--- src/rtl/cpu_types_pkg.sv ---
// Shared CPU/RAM handshake types.
package cpu_types_pkg;
    typedef enum logic [1:0] {FREE, BUSY, ACCESS, ERROR} ramstate_t;
endpackage

--- src/rtl/ram_master.sv ---
// RAM initiator: arbitrates instruction and data clients onto a variable-latency RAM
// and reports a sticky error on RAM error or drive timeout.
module ram_master
    import cpu_types_pkg::*;
#(
    parameter int          TIMEOUT = 64,
    parameter logic [31:0] BADWORD = 32'hBAD1BAD1
) (
    input  logic        CLK,
    input  logic        nRST,
    input  logic        iREN,
    input  logic [31:0] iaddr,
    output logic        iwait,
    output logic [31:0] iload,
    input  logic        dREN,
    input  logic        dWEN,
    input  logic [31:0] daddr,
    input  logic [31:0] dstore,
    output logic        dwait,
    output logic [31:0] dload,
    output logic        ramREN,
    output logic        ramWEN,
    output logic [31:0] ramaddr,
    output logic [31:0] ramstore,
    input  logic [31:0] ramload,
    input  ramstate_t   ramstate,
    output logic        err
);
    // state | meaning
    // IDLE  | no transaction, arbitrate between clients
    // IACC  | driving captured instruction read
    // DACC  | driving captured data read or write
    // RESP  | one-cycle completion, served client's wait low, enables off
    typedef enum logic [1:0] {IDLE, IACC, DACC, RESP} state_t;

    localparam logic [15:0] TO16 = 16'(TIMEOUT);

    state_t      state, state_nx;
    logic        last, last_nx;       // 1: data was served last
    logic        served, served_nx;   // 1: current transaction belongs to data
    logic        wr, wr_nx;
    logic [15:0] cnt, cnt_nx;
    logic [31:0] addr_nx, store_nx, iload_nx, dload_nx;
    logic        err_nx;
    logic        dreq;

    assign dreq = dREN | dWEN;

    always_ff @(posedge CLK or negedge nRST) begin
        if (!nRST) begin
            state    <= IDLE;
            last     <= 1'b0;
            served   <= 1'b0;
            wr       <= 1'b0;
            cnt      <= '0;
            ramaddr  <= '0;
            ramstore <= '0;
            iload    <= '0;
            dload    <= '0;
            err      <= 1'b0;
        end else begin
            state    <= state_nx;
            last     <= last_nx;
            served   <= served_nx;
            wr       <= wr_nx;
            cnt      <= cnt_nx;
            ramaddr  <= addr_nx;
            ramstore <= store_nx;
            iload    <= iload_nx;
            dload    <= dload_nx;
            err      <= err_nx;
        end
    end

    always_comb begin
        state_nx  = state;
        last_nx   = last;
        served_nx = served;
        wr_nx     = wr;
        cnt_nx    = cnt;
        addr_nx   = ramaddr;
        store_nx  = ramstore;
        iload_nx  = iload;
        dload_nx  = dload;
        err_nx    = err;
        case (state)
            IDLE: begin
                // data wins contention unless it was the last one served
                if (dreq && (!iREN || !last)) begin
                    state_nx  = DACC;
                    served_nx = 1'b1;
                    wr_nx     = dWEN;
                    addr_nx   = daddr;
                    store_nx  = dstore;
                    cnt_nx    = 16'd1;
                end else if (iREN) begin
                    state_nx  = IACC;
                    served_nx = 1'b0;
                    wr_nx     = 1'b0;
                    addr_nx   = iaddr;
                    cnt_nx    = 16'd1;
                end
            end
            IACC, DACC: begin
                if (ramstate == ACCESS) begin
                    if (!wr) begin
                        if (served) dload_nx = ramload;
                        else        iload_nx = ramload;
                    end
                    last_nx  = served;
                    state_nx = RESP;
                end else if (ramstate == ERROR || cnt >= TO16) begin
                    if (!wr) begin
                        if (served) dload_nx = BADWORD;
                        else        iload_nx = BADWORD;
                    end
                    err_nx   = 1'b1;
                    state_nx = RESP;
                end else if (cnt != TO16) begin
                    cnt_nx = cnt + 16'd1;
                end
            end
            RESP: state_nx = IDLE;
            default: state_nx = IDLE;
        endcase
    end

    assign ramREN = (state == IACC) || (state == DACC && !wr);
    assign ramWEN = (state == DACC) && wr;
    assign iwait  = iREN & ~(state == RESP && !served);
    assign dwait  = dreq & ~(state == RESP && served);
endmodule
--- config.mk ---
export PLATFORM = asap7
export DESIGN_NAME = ram_master
export DESIGN_NICKNAME = d
export VERILOG_FILES = /design/src/rtl/cpu_types_pkg.sv /design/src/rtl/ram_master.sv
export SDC_FILE = /design/constraint.sdc
export NUM_CORES = 1
export LEC_CHECK = 0
export ABC_AREA = 1
export ABC_CLOCK_PERIOD_IN_PS = 510
export BUFFER_PORTS_ARGS = -buffer_cell BUFx3_ASAP7_75t_R
export CORE_MARGIN = 2.5
export CORE_UTILIZATION = 58
export CORNER = TC
export CTS_BUF_LIST = BUFx8_ASAP7_75t_R
export CTS_CLUSTER_DIAMETER = 8
export DETAILED_ROUTE_END_ITERATION = 12
export PLACE_DENSITY = 0.88
export SLEW_MARGIN = 40
export SYNTH_ARGS = -nofsm -noshare
export SYNTH_HDL_FRONTEND = slang
export SYNTH_SLANG_ARGS = --single-unit
--- constraint.sdc ---
# times in ps, capacitances in fF
create_clock -name CLK -period 510 [get_ports CLK]
set_clock_uncertainty 10 [all_clocks]
set_input_delay 76.5 -clock CLK [delete_from_list [all_inputs] [get_ports CLK]]
set_output_delay 76.5 -clock CLK [all_outputs]
set_load 2 [all_outputs]
# Word-level counts from Yosys, hierarchy flattened
# Cells that the tools add are included.
# Widths: inputs -> output; s select.
word_totals:
  register_bits: 150
  output_inout_bits: 133
  elab_cells: 88
classes:
  addsub: 1
  n_lt_le_gt_ge: 1
  eq_ne: 17
  muxes: 28
  n_bitwise: 6
  n_reduce_logical: 25
ops:
  columns: ["op", "n"]
  rows:
  - ["$mux 32", 14]
  - ["$mux 16", 5]
  - ["$pmux 16 s2", 1]
  - ["$ne 2x2->1 const B", 9]
  - ["$add 16x1->16 const B", 1]
  - ["$ge 16x7->1 const B", 1]
  - ["$ne 16x7->1 const B", 1]
  - ["$reduce_and 6->1", 2]
  - ["$eq 2x2->1 const B", 4]
  - ["$mux 2", 4]
  - ["$reduce_and 2->1", 4]
  - ["$ne 3x3->1 const B", 2]
  - ["$pmux 2 s3", 1]
  - ["$reduce_bool 2->1", 3]
  - ["$logic_and 1x1->1", 5]
  - ["$reduce_and 5->1", 1]
  - ["$logic_not 1->1", 4]
  - ["$logic_or 1x1->1", 3]
  - ["$mux 1", 3]
  - ["$not 1->1", 3]
  - ["$reduce_and 3->1", 1]
  - ["$and 1x1->1", 2]
  - ["$eq 2x1->1 const B", 1]
  - ["$logic_not 2->1", 1]
  - ["other kinds (2)", 2]

# Depth between registers and ports, before layout
logic_depth:
  ltp_word: 5
  ltp_mapped: 9
  depth_no_buf: 9

# Least setup slack after synthesis
# No wires, ideal clock.
synth_timing:
  kind: "register to register"
  from: "register state[1]"
  to: "register iload[10]"
  arrival_ps: 283.0
  setup_slack_ps: 190.1
  path_stages_with_launch: 8
  path_buffers: 1
  cell_sequence: "DFFASRHQNx1 XOR2x2 NAND2x2 NOR2x2 NAND2x2 INVx4 BUFx12f OAI21x1"
synth_between:
  elab_chain_cells: 3
  word_cells_on_any_way: 4
synth_lines:
  columns: ["item", "line", "text"]
  rows:
  - ["from (decl)", "ram_master.sv:38", "state_t state, state_nx;"]
  - ["from (signal assigned)", "ram_master.sv:62", "state <= state_nx;"]
  - ["$eq 2x1->1 / $eq 2x2->1 (equally long branches)", "ram_master.sv:86", "case (state)"]
  - ["$reduce_or 2->1 (*)", "ram_master.sv:86", null]
  - ["$reduce_and 6->1 (no source line) (*)", null, null]
  - ["to (signal assigned)", "ram_master.sv:69", "iload <= iload_nx;"]
  - ["to (decl)", "ram_master.sv:14", "output logic [31:0] iload,"]
# Every way passes the cells marked *; elsewhere a longest branch is shown, timed or not.
# A chain may end at the register's enable or synchronous reset.

# Worst setup path after layout
layout_timing:
  from: "register served"
  to: "register iload[24]"
layout_between:
  elab_chain_cells: 2
  word_cells_on_any_way: 3
layout_lines:
  columns: ["item", "line", "text"]
  rows:
  - ["from (decl)", "ram_master.sv:40", "logic served, served_nx;"]
  - ["from (signal assigned)", "ram_master.sv:64", "served <= served_nx;"]
  - ["$ne 2x2->1 (no source line)", null, null]
  - ["$reduce_and 6->1 (no source line) (*)", null, null]
# Marked as above.

==> flow_summary_export.csv <==
group,metric,value,unit
pwr,leakagePower,105,nW
placed_design,preCtsSetupSlack,92.3,ps
clock_network,clock_path_buffers,2,
floorplanning,die_area,349,sq um
clock_network,cts.sinks,150,
final_layout,area_growth,32.5,%
clock_network,cts_tree,"done",
pwr,peakVddDrop,3.56,mV
grt,overflow,0,
outcome,outcome,"finished clean",
sta,finalSetupViolCount,0,
logic_synthesis,synth_area,109,sq um
route,drc_errors,0,
floorplanning,row_count,49,
logic_synthesis,yosysWarnings,1,
grt,track_usage,10.1,%
sta,rsz0062_at_grt,"false",
floorplanning,die_y,18.7,um
critical_path,timing.rr.start,"served$_DFFE_PN0P_",
sta,finalCriticalPeriod,422,ps
critical_path,r2r_cells,6,
critical_path,r2r_slack,88,ps
clock_network,postCtsSetupRepairBufs,0,
clock_network,cts.root.buffer_cell,"BUFx8",
logic_synthesis,synth.ff_latch_count,150,
sta,slew_headroom,48.7,%
placed_design,gp_congestion,0.591,
logic_synthesis,synth_cells,771,
route,wire_per_inst,2.33,um
route,wl_m3,1340,um
route,vias_per_cell,6.80,
logic_synthesis,yosys.area.top_type_share,52.3,%
clock_network,ctsHoldBuffers,0,
clock_network,clk_latency,64,ps
floorplanning,initial_core_util,60.4,%
logic_synthesis,yosysMostFrequentCell,"INVx1",
sta,hold_viol,0,
critical_path,endpoint_kind,"register",
final_layout,diodes,0,
critical_path,required,543,ps
clock_network,cts.repair.resized,0,
logic_synthesis,synth.distinct_cells,27,
critical_path,critical_path_class,"reg -> reg",
logic_synthesis,synth_top_area_cell,"DFFASRHQNx1",
logic_synthesis,synth_area_per_cell,0.141,sq um
sta,setup_ws,88.0,ps
sta,fmax,2370,MHz
placed_design,io_buffers,267,
route,ant_nets,0,
sta,tns,0,ps
route,vias,8753,
logic_synthesis,synth.area.top_cells,"DFFASRHQNx1 (52%), INVx1 (7.3%), AND3x1 (5.5%)",
sta,post-route-period-util,82.7,%
sta,slew_violations,0,
critical_path,worstPathMaxFanout,19,
placed_design,hpwl,2380,um
route,wl_m2,892,um
route,drtIter0Drc,257,
floorplanning,die_x,18.7,um
logic_synthesis,yosysSeqAreaShare,52.3,%
pwr,cellPowerDensity,12500,mW/mm^2
floorplanning,ios,268,
logic_synthesis,synthFlopType,"DFFASRHQNx1",
clock_network,clkSlewWorstSetupHoldPaths,16,ps
final_layout,nNetsFinal,1311,
worst_hold_path,hold_path_class,"in -> async",
route,wl,2990,um
grt,grt_max_degree,66,
floorplanning,fp.coreArea,180,sq um
clock_network,cts_buffers,17,
logic_synthesis,synth_commonest_cells,"INVx1 (182), DFFASRHQNx1 (150), AND3x1 (68)",
route,dr.pass1.iters,4,
logic_synthesis,synthArstFlopShare,100,%
critical_path,cp.arrival,455,ps
critical_path,rr_endpoint,"iload[24]$_DFFE_PN0P_",
grt,grt_pass1_vias,7794,
grt,grt_pass1_wl,4450,um
final_layout,drive_gt1_share,30.9,%
clock_network,cts_max_level,4,
sta,max_slew.worst_pin.slew,164,ps
route,m4_length,445,um
job,drv_cap,0,
critical_path,worst_setup_path_start_kind,"register",
-- through the flow --
step	area [sq um]	std cells	hold slack [ps]	utilization (%)	power, mW
floorplan	115	920	42.2	-	1.24
global placement	139	1253	43.4	77.3	1.53
detailed placement	140	1255	44.7	77.6	1.55
CTS	144	1287	10.7	80.0	1.81
global route	144	1287	9.05	80.0	1.86
finish	144	1287	10.4	80.0	1.80
-- worst max path at each step --
stage	from	cells after the start	slack, ps	endpoint
2_1_floorplan	state[1]$_DFFE_PN0P_	7	190	iload[10]$_DFFE_PN0P_
3_3_place_gp	served$_DFFE_PN0P_	6	98	iload[21]$_DFFE_PN0P_
3_5_place_dp	served$_DFFE_PN0P_	6	92	iload[24]$_DFFE_PN0P_
4_1_cts	served$_DFFE_PN0P_	6	94	iload[24]$_DFFE_PN0P_
5_1_grt	served$_DFFE_PN0P_	6	74	iload[30]$_DFFE_PN0P_
6_report	served$_DFFE_PN0P_	6	88	iload[24]$_DFFE_PN0P_
-- layout make-up --
cell class / instances / area, sq um
clock buffers: 19 / 3.32
clock inverters: 13 / 0.991
fillers: 892 / 35.9
inverters: 187 / 8.40
multi-input cells: 388 / 39.9
flip-flops and latches: 150 / 56.9
well taps: 98 / 2.86
tie cells: 150 / 6.56
repair buffers: 282 / 25.2
-- layer usage --
metal  track usage [%]  up-vias  part of all wire (%)
M7                   0        -                     0
M6                   0        0                     0
M5                6.13        2                    10
M4                4.74      208                    15
M3                18.8      811                    45
M2                20.6     4582                    30
M1                   -     3150                     -
-- cells by family (layout without fill, tap and decap cells) --
family	after synthesis	after routing	share of synthesized area [%]
buffers and inverters	232	501	11.0
xor gates and xnor gates	2	2	0.295
and+or+nand+nor	188	188	16.2
other	1	150	0.0402
AOI/OAI and AO/OA	198	198	20.2
DFF	150	150	52.3
-- state kept, by name (all words and copies together) (netlist names) --
| register | count |
|---|---|
| ramaddr | 32 |
| iload | 32 |
| dload | 32 |
| ramstore | 32 |
| last | 1 |
| state | 2 |
| served | 1 |
| err | 1 |
| wr | 1 |
| cnt | 16 |
-- critical path, cell delays in order (launching register included) --
cell         delay (ps)
DFFASRHQNx1          55
BUFx3                36
INVx1                71
NOR2x2               69
NAND2x2              85
INVx4                44
OAI21x1              22
-- placed cells by master, fill, tap and decap left out, drive strengths merged, types with 2 or more instances in the layout --
master	count
OAI21	48
NAND2	26
NOR2	17
OR4	29
TIEHI	150
INV	200
AOI21	45
OA21	33
NOR3	3
DFFASRHQN	150
NAND3	2
OR3	36
AND2	6
AO22	32
AND3	68
XOR2	2
AO21	40
BUF	301
-- report_power, final --
part	internal (mW)	switching (mW)	leakage [nW]
Combinational	0.400	0.513	73.4
Clock	0.136	0.132	5.61
Sequential	0.537	0.0816	25.9
Total	1.07	0.727	105
(Power assumes the default switching activity.)
